File: src/rtl/image_pkg.sv
// Shared types and constants for the frame-buffer image loader.
package image_pkg;

  typedef enum logic [2:0] {
    IDLE,
    WAIT_SYNC,
    LOAD_HI,
    LOAD_LO
  } loader_state_t;

  // Bits per pixel stored in the frame buffer
  localparam int PIX_W = 4;

  // Default frame-start marker sent by the host ahead of the payload
  localparam logic [7:0] DEF_SYNC_BYTE = 8'hA5;

endpackage

File: src/rtl/image_loader.sv
// Image loader: takes a host byte stream (sync byte + packed pixel pairs) and
// turns each payload byte into two sequential frame-buffer RAM writes.
module image_loader
  import image_pkg::*;
#(
  parameter int         IMG_W     = 640,
  parameter int         IMG_H     = 480,
  parameter logic [7:0] SYNC_BYTE = DEF_SYNC_BYTE,
  localparam int        ADDR_W    = $clog2(IMG_W * IMG_H)
) (
  input  logic              clk,
  input  logic              rst_n,
  input  logic              start,
  input  logic              abort,
  input  logic [7:0]        s_data,
  input  logic              s_valid,
  output logic              s_ready,
  output logic              wr_en,
  output logic [ADDR_W-1:0] wr_addr,
  output logic [PIX_W-1:0]  wr_data,
  output logic              busy,
  output logic              done,
  output logic              sync_err
);

  localparam int                NPIX      = IMG_W * IMG_H;
  localparam logic [ADDR_W-1:0] LAST_ADDR = ADDR_W'(NPIX - 1);

  // Two pixels per byte: an odd pixel count cannot be streamed
  if ((NPIX % 2) != 0) begin : g_odd_pixel_count
    $error("image_loader: IMG_W*IMG_H must be even");
  end

  loader_state_t     state, state_n;
  logic [ADDR_W-1:0] ptr, ptr_n;
  logic [PIX_W-1:0]  lo_hold, lo_hold_n;
  logic              wr_en_n, done_n, sync_err_n;
  logic [ADDR_W-1:0] wr_addr_n;
  logic [PIX_W-1:0]  wr_data_n;
  logic              xfer;

  // Ready is a pure decode of state so the host never sees a valid->ready loop
  assign s_ready = (state == WAIT_SYNC) || (state == LOAD_HI);
  assign busy    = (state != IDLE);
  assign xfer    = s_valid & s_ready;

  // State register
  always_ff @(posedge clk or negedge rst_n) begin
    if (!rst_n) state <= IDLE;
    else        state <= state_n;
  end

  // Next-state decode; abort overrides every other transition
  always_comb begin
    state_n = state;
    if (abort) begin
      state_n = IDLE;
    end else begin
      case (state)
        IDLE:      if (start) state_n = WAIT_SYNC;
        WAIT_SYNC: if (xfer && (s_data == SYNC_BYTE)) state_n = LOAD_HI;
        LOAD_HI:   if (xfer) state_n = LOAD_LO;
        LOAD_LO:   state_n = (ptr == LAST_ADDR) ? IDLE : LOAD_HI;
        default:   state_n = IDLE;
      endcase
    end
  end

  // Next values for the write port, pixel pointer and held low nibble
  always_comb begin
    wr_en_n    = 1'b0;
    done_n     = 1'b0;
    sync_err_n = 1'b0;
    wr_addr_n  = wr_addr;
    wr_data_n  = wr_data;
    ptr_n      = ptr;
    lo_hold_n  = lo_hold;
    if (abort) begin
      ptr_n = '0;
    end else begin
      case (state)
        IDLE: begin
          if (start) ptr_n = '0;
        end
        WAIT_SYNC: begin
          if (xfer && (s_data != SYNC_BYTE)) sync_err_n = 1'b1;
        end
        LOAD_HI: begin
          if (xfer) begin
            wr_en_n   = 1'b1;
            wr_addr_n = ptr;
            wr_data_n = s_data[7:4];
            lo_hold_n = s_data[3:0];
            ptr_n     = ptr + ADDR_W'(1);
          end
        end
        LOAD_LO: begin
          wr_en_n   = 1'b1;
          wr_addr_n = ptr;
          wr_data_n = lo_hold;
          if (ptr == LAST_ADDR) begin
            done_n = 1'b1;
            ptr_n  = '0;
          end else begin
            ptr_n = ptr + ADDR_W'(1);
          end
        end
        default: ;
      endcase
    end
  end

  // Registered write port, status pulses and pixel pointer
  always_ff @(posedge clk or negedge rst_n) begin
    if (!rst_n) begin
      wr_en    <= 1'b0;
      wr_addr  <= '0;
      wr_data  <= '0;
      done     <= 1'b0;
      sync_err <= 1'b0;
      ptr      <= '0;
    end else begin
      wr_en    <= wr_en_n;
      wr_addr  <= wr_addr_n;
      wr_data  <= wr_data_n;
      done     <= done_n;
      sync_err <= sync_err_n;
      ptr      <= ptr_n;
    end
  end

  // Low-nibble holding register; pure data, only meaningful after a LOAD_HI transfer
  always_ff @(posedge clk) begin
    lo_hold <= lo_hold_n;
  end

endmodule
File: config.mk
export PLATFORM = asap7
export DESIGN_NAME = image_loader
export DESIGN_NICKNAME = d
export VERILOG_FILES = /design/src/rtl/image_pkg.sv /design/src/rtl/image_loader.sv
export SDC_FILE = /design/constraint.sdc
export NUM_CORES = 1
export LEC_CHECK = 0
export BUFFER_PORTS_ARGS = -buffer_cell BUFx2_ASAP7_75t_R
export CAP_MARGIN = 20
export CORE_ASPECT_RATIO = 0.9
export CORE_UTILIZATION = 55
export CORNER = WC
export DETAILED_ROUTE_END_ITERATION = 8
export PLACE_DENSITY = 0.77
export SYNTH_ARGS = -nofsm -noshare
export SYNTH_HDL_FRONTEND = slang
export SYNTH_SLANG_ARGS = --single-unit
export TNS_END_PERCENT = 10
File: constraint.sdc
# times in ps, capacitances in fF
create_clock -name clk -period 1240 [get_ports clk]
set_input_delay 310 -clock clk [delete_from_list [all_inputs] [get_ports clk]]
set_output_delay 310 -clock clk [all_outputs]
set_load 0.5 [all_outputs]
==> flow_summary_export.csv, run 1 <==
group,metric,value,unit
outcome,outcome,"completed",
yosys,yosys_warnings,1,
worst_setup_path,start_kind,"primary input",
pwr,power_density,1810,nW/µm²
timing,setup_violations,0,
worst_setup_path,cpLargestDelayFamily,"buffers and inverters",
worst_setup_path,rr_worst_depth,6,
grt,grt_util_all_layers,7.36,%
clock_tree,cts_inserted_buffers,5,
worst_setup_path,crit_cells,7,
yosys,synth_cell_type_count,32,
floorplanning,num_rows,29,
floorplanning,die_w,10.9,µm
timing,fin_ws,556,ps
timing,worstMarginPinSlew,212,ps
cells_and_area,final_util,64.8,%
timing,slew_headroom,33.9,%
cells_and_area,drive_gt1_share,31.9,%
cells_and_area,regArea,19.0,µm²
pwr,sw_frac_of_total,31.4,%
yosys,synth_area_leaders,"DFFASRHQNx1 45%, NAND2x1 6.4%, OA21x2 5.2%, INVx1 5.0%, DFFHQNx1 3.0%",
placement,gp_congestion,0.538,
routing,totalWireLength,620,µm
floorplanning,coreArea,69.3,µm²
yosys,synth_common_cells,"47 x DFFASRHQNx1, 45 x INVx1, 29 x NAND2x1, 20 x OA21x2, 11 x NOR2x1",
placement,dp_hpwl,463,µm
timing,fin_skew,12.4,ps
pwr,p_switching,25.5,µW
yosys,synth-async-reset-ratio,92.2,%
pwr,p_int,55.3,µW
timing,hold_violations,0,
worst_setup_path,cp.required,1298,ps
timing,rsz0062_at_grt,"false",
yosys,synth_seq_cells,51,
grt,grt_overflow,0,
worst_setup_path,r2r_end,"ptr[0]",
worst_setup_path,cp_max_fo,28,
hold_path,holdPathEnd,"wr_data[0]",
clock_tree,cts_max_level,2,
worst_setup_path,worst-path-buf-inv,3,
routing,dr_total_vias,2509,
timing,tns,0,ps
worst_setup_path,cp-end-kind,"register",
timing,finalCriticalPeriod,684,ps
yosys,syn_area,39.4,µm²
flow_run,cap_violations,0,
clock_tree,postCtsResizedCells,0,
yosys,synth.most_common_cell,"DFFASRHQNx1",
pwr,power_frac_seq,51.6,%
worst_setup_path,cp_cell_sequence,"BUFx2, NOR2x1, OAI21x1, INVx2, BUFx2, AND2x2, AO21x1",
clock_tree,ctsLongestPathBuffers,2,
yosys,yosys.area.top_type,"DFFASRHQNx1",
timing,slew_viol_final,0,
worst_setup_path,arrival,742,ps
timing,layout_worst_path_cycle_share,55.2,%
floorplanning,start_util,56.8,%
cells_and_area,final_area,44.9,µm²
routing,viasPerCell,6.18,
grt,grt_start_max_net_pins,34,
cells_and_area,antennaDiodeCount,0,
clock_tree,hold_buffers,0,
worst_setup_path,cpPeakStageDelay,114,ps
cells_and_area,fill_cells,374,
grt,grt_pass1_wl,1.05,mm
hold_path,hold_class,"reg -> reg",
clock_tree,cts_setup_buffers,0,
clock_tree,clk_pin_slew,66,ps
hold_path,hp-start,"wr_data[0]",
cells_and_area,multi_input_area,16.5,µm²
placement,placed_area,44.3,µm²
yosys,synth_ff_type,"DFFASRHQNx1",
floorplanning,die_h,10.0,µm
clock_tree,cts_sinks,51,
grt,grt_pass1_vias,2301,
yosys,avgSynthCellArea,0.145,µm²
worst_setup_path,regToRegStartpoint,"state[1]",
pwr,p_leak,398,nW
timing,max_freq,1460,MHz
cells_and_area,area_growth,13.9,%
worst_setup_path,crit_type,"in -> reg",
placement,dp_slack,458,ps
yosys,yosysTopAreaCellShare,45.2,%
yosys,synth_cells,271,
yosys,ys_seq_area_share,48.2,%
floorplanning,dieArea,110,µm²
worst_setup_path,crit_top_cell,"BUFx2",
placement,port_buffers,40,
worst_setup_path,timing.reg2reg.setup_slack,650,ps
routing,drc,0,
routing,drt_iter0_markers,59,
pwr,irDropWorstVdd,0.422,mV
worst_setup_path,cp_slowest_cell,"BUFx2",
clock_tree,clk_latency,88,ps
cells_and_area,nets,360,
clock_tree,cts_tree,"built",
routing,post_drt_wl_per_cell,1.53,µm
pwr,pwr-share-comb,28.4,%
routing,antenna_left,0,
routing,first_pass_iters,3,
hold_path,hold-path-cell-count,1,
pwr,clkPwrFrac,20.0,%
clock_tree,root_buffer,"BUFx2",
floorplanning,io_pins,41,
## metal layers
| metal | vias to the layer above | share of wire, % | global-route usage [%] | wire length, µm |
|---|---|---|---|---|
| M1 | 990 | - | - | - |
| M2 | 1369 | 40 | 17.5 | 251 |
| M3 | 121 | 47 | 13.7 | 289 |
| M4 | 29 | 8.9 | 2.57 | 55 |
| M5 | 0 | 3.9 | 2.45 | 24 |
| M6 | 0 | 0 | 0 | 0 |
| M7 | - | 0 | 0 | 0 |
## kinds of logic (layout without fill, tap and decap cells)
kind of cell | after synthesis | in the layout | share of synthesized area, %
DFF | 51 | 51 | 48.2
AOI/OAI and AO/OA | 58 | 58 | 17.5
buffers and inverters | 64 | 95 | 9.73
xor gates and xnor gates | 4 | 4 | 1.63
and+or+nand+nor | 93 | 93 | 22.8
other | 1 | 47 | 0.111
## registers in the layout, summed over array words and instances, names as in the netlist
register	cells
done	1
state	2
lo_hold	4
wr_addr	19
sync_err	1
wr_data	4
ptr	19
wr_en	1
## power groups by stage
stage	combinational (mW)	clock, mW	sequential (mW)
5_1_grt	0.0247	0.0175	0.0423
6_report	0.0231	0.0163	0.0419
2_1_floorplan	0.0159	0	0.0421
4_1_cts	0.0233	0.0166	0.0420
3_3_place_gp	0.0231	0	0.0429
3_5_place_dp	0.0233	0	0.0429
## metrics by stage
stage / power, mW / std cells / hold WS (ps)
floorplan: 0.0580 / 317 / 80.7
global placement: 0.0659 / 398 / 85.5
detailed placement: 0.0662 / 398 / 85.4
CTS: 0.0819 / 406 / 82.8
global route: 0.0846 / 406 / 86.3
finish: 0.0812 / 406 / 82.2
## cell usage in the layout (no fill, tap or decap), types with 4 or more instances in the layout
master,instances
AOI21x1,7
NOR2x1,11
NAND2x1,29
AND2x2,5
DFFASRHQNx1,47
OR4x2,4
DFFHQNx1,4
AO21x1,8
TIEHIx1,47
OR2x2,5
OA21x2,20
AO31x2,5
OAI21x1,8
OR3x1,9
BUFx2,48
OR4x1,9
OA211x2,9
AND3x1,9
INVx1,44
## area by class of cell
cell class                 instances  share of cell area, %
sequential                        51                   42.3
multi-input combinational        155                   36.9
timing repair buffer              42                   6.82
tie                               47                   4.58
inverter                          45                   4.42
tap                               58                   3.77
clock buffer                       6                  0.974
clock inverter                     2                  0.325
## worst max-delay path by stage
stage / start / end / slack [ps]
after floorplan: abort / ptr[15] / 573
after global placement: abort / ptr[0] / 466
after detailed placement: abort / ptr[0] / 458
after CTS: abort / ptr[0] / 556
after global routing: abort / ptr[0] / 542
final: abort / ptr[0] / 556
Note: power is estimated with default switching activity, not from simulation.
==> run 2: changes to the inputs <==
ABC_AREA = 1   (was default)
CORE_UTILIZATION = 52   (was 55)
PLACE_DENSITY = 0.76   (was 0.77)
clock period = 580 ps   (was 1240 ps; I/O delays follow)
==> flow_summary_export.csv, run 2 <==
group,metric,value,unit
floorplanning,die_w,11.2,µm
routing,viasPerCell,6.05,
yosys,synth.most_common_cell,"NOR2x1",
yosys,synthAdderAreaFrac,0,%
worst_setup_path,timing.reg2reg.setup_slack,110,ps
routing,totalWireLength,676,µm
worst_setup_path,start_kind,"register",
clock_tree,cts_tree,"built",
worst_setup_path,cp_max_fo,9,
worst_setup_path,cpPeakStageDelay,155,ps
yosys,yosys.area_share.simple,27.0,%
clock_tree,cts_max_level,2,
timing,max_freq,1890,MHz
yosys,syn_area,39.9,µm²
yosys,synth_ff_type,"DFFASRHQNx1",
timing,slew_headroom,30.8,%
yosys,ys_seq_area_share,47.6,%
yosys,yosysTopAreaCellShare,44.7,%
worst_setup_path,cp.required,435,ps
floorplanning,io_pins,41,
worst_setup_path,rr_worst_depth,6,
cells_and_area,final_common_cell,"NOR2x1",
yosys,synth_cells,286,
yosys,synth_seq_cells,51,
placement,dp_hpwl,540,µm
routing,dr_total_vias,2644,
flow_run,cap_violations,0,
routing,first_pass_iters,2,
floorplanning,num_rows,30,
cells_and_area,nets,389,
worst_setup_path,crit_type,"reg -> out",
cells_and_area,final_area,47.2,µm²
timing,fin_skew,10.2,ps
routing,drc,0,
grt,grt_util_all_layers,7.52,%
floorplanning,dieArea,116,µm²
routing,post_drt_wl_per_cell,1.55,µm
clock_tree,cts_sinks,51,
timing,finalCriticalPeriod,528,ps
routing,antenna_left,0,
timing,whs,76.7,ps
worst_setup_path,regToRegStartpoint,"state[0]",
worst_setup_path,cp-startpoint,"state[0]",
grt,grt_pass1_wl,1.14,mm
cells_and_area,mostFrequentLayoutCells,"50 x NOR2x1, 49 x INVx1, 47 x DFFASRHQNx1, 47 x TIEHIx1, 46 x BUFx2",
yosys,synth_cell_type_count,29,
clock_tree,clk_latency,88,ps
pwr,irDropWorstVdd,1.53,mV
hold_path,hp-start,"s_data[5]",
worst_setup_path,cp_slowest_cell,"DFFASRHQNx1",
grt,grt_overflow,0,
yosys,synth_common_cells,"51 x NOR2x1, 49 x INVx1, 47 x DFFASRHQNx1, 32 x AO21x1, 19 x NAND2x1",
hold_path,hold_class,"in -> reg",
cells_and_area,fill_cells,438,
yosys,yosys.area.top_type,"DFFASRHQNx1",
placement,port_buffers,40,
yosys,synth_compound_area_share,16.9,%
cells_and_area,drive_gt1_share,21.8,%
timing,tns,0,ps
clock_tree,ctsLongestPathBuffers,2,
yosys,synth-async-reset-ratio,92.2,%
timing,hold_violations,0,
yosys,synth_area_leaders,"DFFASRHQNx1 45%, NOR2x1 11%, AO21x1 7.0%, INVx1 5.4%, NAND2x1 4.2%",
worst_setup_path,r2r_end,"wr_data[0]",
clock_tree,cts_inserted_buffers,5,
grt,grt_start_max_net_pins,34,
yosys,yosys_warnings,1,
worst_setup_path,cp_cell_sequence,"NOR2x2, NOR2x1, BUFx2",
pwr,p_leak,457,nW
timing,setup_violations,0,
clock_tree,postCtsResizedCells,0,
routing,drt_iter0_markers,70,
timing,slew_viol_final,0,
cells_and_area,area_growth,18.2,%
placement,gp_congestion,0.544,
floorplanning,coreArea,74.4,µm²
pwr,power_density,4330,nW/µm²
grt,grt_pass1_vias,2504,
timing,layout_worst_path_cycle_share,91.0,%
clock_tree,hold_buffers,0,
timing,worstMarginPinSlew,222,ps
clock_tree,cts_setup_buffers,0,
clock_tree,root_buffer,"BUFx2",
worst_setup_path,arrival,383,ps
outcome,outcome,"completed",
yosys,synth_comb_area_leader,"simple AND/OR/NAND/NOR gates",
clock_tree,clk_pin_slew,74,ps
yosys,synthXorXnorAreaFrac,0.804,%
yosys,avgSynthCellArea,0.139,µm²
timing,rsz0062_at_grt,"false",
worst_setup_path,cp-end-kind,"output pin",
cells_and_area,antennaDiodeCount,0,
hold_path,hold-path-cell-count,3,
placement,placed_area,46.3,µm²
cells_and_area,reg_top3,"ptr (19), wr_addr (19)",
hold_path,holdPathEnd,"wr_data[1]",
floorplanning,start_util,53.6,%
floorplanning,die_h,10.3,µm
## run 2: cell count changes after synthesis, moves of 5 or more
cell     previous run  this run
OA211x2             9         0
NOR2x2              0         9
OR2x2               5         0
OA21x2             20         3
AND4x1              0         5
AO21x1              8        32
NAND2x1            29        19
OR4x1               9         0
NOR2x1             11        51
AO31x2              5         0
BUFx2              10         4
OR3x1               9         2
AOI21x1             7        13
## run 2: layout make-up
cell class,count,area [µm²],area share [%]
multi-input combinational,174,17.9,38.0
sequential,51,19.0,40.3
timing repair buffer,43,3.22,6.83
tie,47,2.06,4.36
inverter,54,2.48,5.26
clock buffer,6,0.569,1.21
tap,60,1.75,3.71
clock inverter,2,0.175,0.371
## run 2: per-layer routing
metal / global-route usage (%) / vias to the layer above / wire [µm]
M3: 14.6 / 135 / 327
M4: 2.37 / 29 / 65
M2: 17.7 / 1456 / 260
M5: 2.27 / 0 / 23
M7: 0 / - / 0
M1: - / 1024 / -
M6: 0 / 0 / 0
## run 2: logic make-up after synthesis
kind of cell | after synthesis
AOI/OAI and AO/OA | 64
other | 1
DFF | 51
and+or+nand+nor | 108
buffers and inverters | 60
xor gates and xnor gates | 2
## run 2: where the power goes
group	switching (mW)	total [mW]	internal, mW	leakage, nW
registers	0.0122	0.0849	0.0727	101
clock network	0.0265	0.0409	0.0144	11.8
logic	0.0464	0.0782	0.0314	344
total	0.0851	0.204	0.118	457
## run 2: through the flow
stage          worst slack (ps)  total power [mW]  util, %  instances
2_1_floorplan               184             0.146        -        332
3_3_place_gp               80.2             0.164     62.3        429
3_5_place_dp               74.6             0.165     62.3        429
4_1_cts                    15.8             0.204     63.3        437
5_1_grt                    34.6             0.212     63.4        437
6_report                   52.2             0.204     63.4        437
## run 2: worst max-delay path: cells and delay by family, from the launching register on
| kind | cells | cell delay, ps |
|---|---|---|
| buffers and inverters | 1 | 38 |
| DFF | 1 | 155 |
| and+or+nand+nor | 2 | 103 |
## run 2: how the worst max path moves through the flow
stage	end	slack (ps)	depth (start not counted)
after floorplan	ptr[5]	184	8
after global placement	wr_data[3]	80	7
after detailed placement	wr_data[3]	75	7
after CTS	s_ready	16	3
after global routing	s_ready	35	3
final	s_ready	52	3
==> run 3: changes to the inputs <==
RECOVER_POWER = 100   (was default)
==> flow_summary_export.csv, run 3 (synthesis results as in run 2) <==
group,metric,value,unit
placement,gp_congestion,0.544,
clock_tree,root_buffer,"BUFx2",
cells_and_area,final_util,63.0,%
worst_setup_path,cp-end-kind,"register",
timing,setup_violations,0,
hold_path,hold_class,"in -> reg",
routing,first_pass_iters,2,
worst_setup_path,cp.required,637,ps
worst_setup_path,timing.reg2reg.setup_slack,35,ps
timing,finalCriticalPeriod,545,ps
routing,dr_wl_m4,66,µm
floorplanning,die_h,10.3,µm
grt,grt_pass1_vias,2504,
routing,drc,0,
clock_tree,cts_sinks,51,
pwr,power_density,4290,nW/µm²
pwr,irDropWorstVdd,1.49,mV
pwr,p_leak,448,nW
cells_and_area,drive_gt1_share,20.2,%
timing,whs,76.6,ps
cells_and_area,area_growth,17.4,%
worst_setup_path,cp_max_fo,9,
floorplanning,coreArea,74.4,µm²
cells_and_area,antennaDiodeCount,0,
worst_setup_path,cp_slowest_cell,"DFFASRHQNx1",
timing,hold_violations,0,
routing,post_drt_wl_per_cell,1.55,µm
cells_and_area,multi_input_area,17.7,µm²
timing,worstMarginPinSlew,221,ps
worst_setup_path,crit_top_cell,"NAND2x1",
clock_tree,cts_max_level,2,
timing,layout_worst_path_cycle_share,93.9,%
clock_tree,cts_tree,"built",
routing,wl_m3,330,µm
routing,drt_iter0_markers,68,
clock_tree,clk_pin_slew,75,ps
routing,totalWireLength,679,µm
clock_tree,cts_inserted_buffers,5,
worst_setup_path,crit_type,"reg -> reg",
grt,grt_util_all_layers,7.52,%
timing,slew_headroom,30.9,%
placement,dp_hpwl,540,µm
placement,placed_area,46.3,µm²
clock_tree,cts_setup_buffers,0,
flow_run,cap_violations,0,
outcome,outcome,"completed",
grt,grt_overflow,0,
timing,slew_viol_final,0,
worst_setup_path,arrival,601,ps
routing,dr_total_vias,2655,
worst_setup_path,cpPeakStageDelay,141,ps
timing,tns,0,ps
floorplanning,dieArea,116,µm²
timing,fin_skew,10.4,ps
cells_and_area,nets,389,
timing,max_freq,1840,MHz
routing,viasPerCell,6.08,
floorplanning,start_util,53.6,%
cells_and_area,reg_top3,"ptr (19), wr_addr (19)",
clock_tree,clk_latency,88,ps
routing,antenna_left,0,
worst_setup_path,cpLargestDelayFamily,"simple AND/OR/NAND/NOR gates",
floorplanning,io_pins,41,
cells_and_area,fill_cells,443,
grt,grt_pass1_wl,1.14,mm
routing,wl_m2,259,µm
pwr,total_power,201,µW
worst_setup_path,worst-path-buf-inv,1,
worst_setup_path,cp_cell_sequence,"INVx1, NOR2x2, NAND2x1, NAND2x1, NOR2x1, AND2x2, AOI211x1",
placement,port_buffers,40,
clock_tree,ctsLongestPathBuffers,2,
timing,rsz0062_at_grt,"false",
cells_and_area,final_area,46.8,µm²
floorplanning,num_rows,30,
cells_and_area,regArea,19.0,µm²
cells_and_area,mostFrequentLayoutCells,"52 x INVx1, 52 x NOR2x1, 48 x BUFx2, 47 x DFFASRHQNx1, 47 x TIEHIx1",
grt,grt_start_max_net_pins,34,
worst_setup_path,start_kind,"register",
floorplanning,die_w,11.2,µm
[run 3: cell types whose count changed in the layout (fill, tap and decap cells not counted)]
cell / change
BUFx2: +2
NOR2x1: +2
NOR2x2: -2
BUFx6f: -1
NAND2x1: +1
BUFx3: -1
INVx2: -2
INVx1: +3
INVx4: -1
NAND2x2: -1
[run 3: layout make-up]
| cell class | count | area share (%) |
|---|---|---|
| clock buffers | 6 | 1.21 |
| well taps | 60 | 3.74 |
| clock inverters | 2 | 0.374 |
| flip-flops and latches | 51 | 40.5 |
| multi-input cells | 174 | 37.9 |
| repair buffers | 43 | 6.70 |
| tie cells | 47 | 4.39 |
| inverters | 54 | 5.14 |
[run 3: timing repair]
item | in CTS | in global routing
resized for setup | 0 | 1
endpoints found under the hold margin | 0 | 0
setup endpoints to repair | 0 | 1
hold buffers | 0 | 0
[run 3: final timing paths]
check,cells after the start,startpoint,endpoint
max,7,state[0],ptr[4]
min,3,s_data[5],wr_data[1]
max reg2reg,7,state[0],ptr[4]
min reg2reg,1,wr_data[2],wr_data[2]
max in group asynchronous,2,rst_n,wr_addr[15]
min in group asynchronous,1,rst_n,wr_addr[16]
[run 3: worst min-delay path: stages]
cell and delay, ps:
BUFx2 26, NOR2x1 18, OAI22x1 13
[run 3: through the flow]
stage	cells	setup WS [ps]
2_1_floorplan	332	184
3_3_place_gp	429	80.2
3_5_place_dp	429	74.6
4_1_cts	437	15.8
5_1_grt	437	21.1
6_report	437	35.3
[run 3: where the power goes]
group / switching, mW / internal, mW
logic: 0.0457 / 0.0301
clock network: 0.0265 / 0.0144
registers: 0.0113 / 0.0726
[run 3: per-layer routing]
layer | track usage (%) | part of all wire [%] | vias up
M7 | 0 | 0 | -
M6 | 0 | 0 | 0
M5 | 2.27 | 3.4 | 0
M4 | 2.37 | 9.7 | 29
M3 | 14.6 | 49 | 145
M2 | 17.7 | 38 | 1457
M1 | - | - | 1024
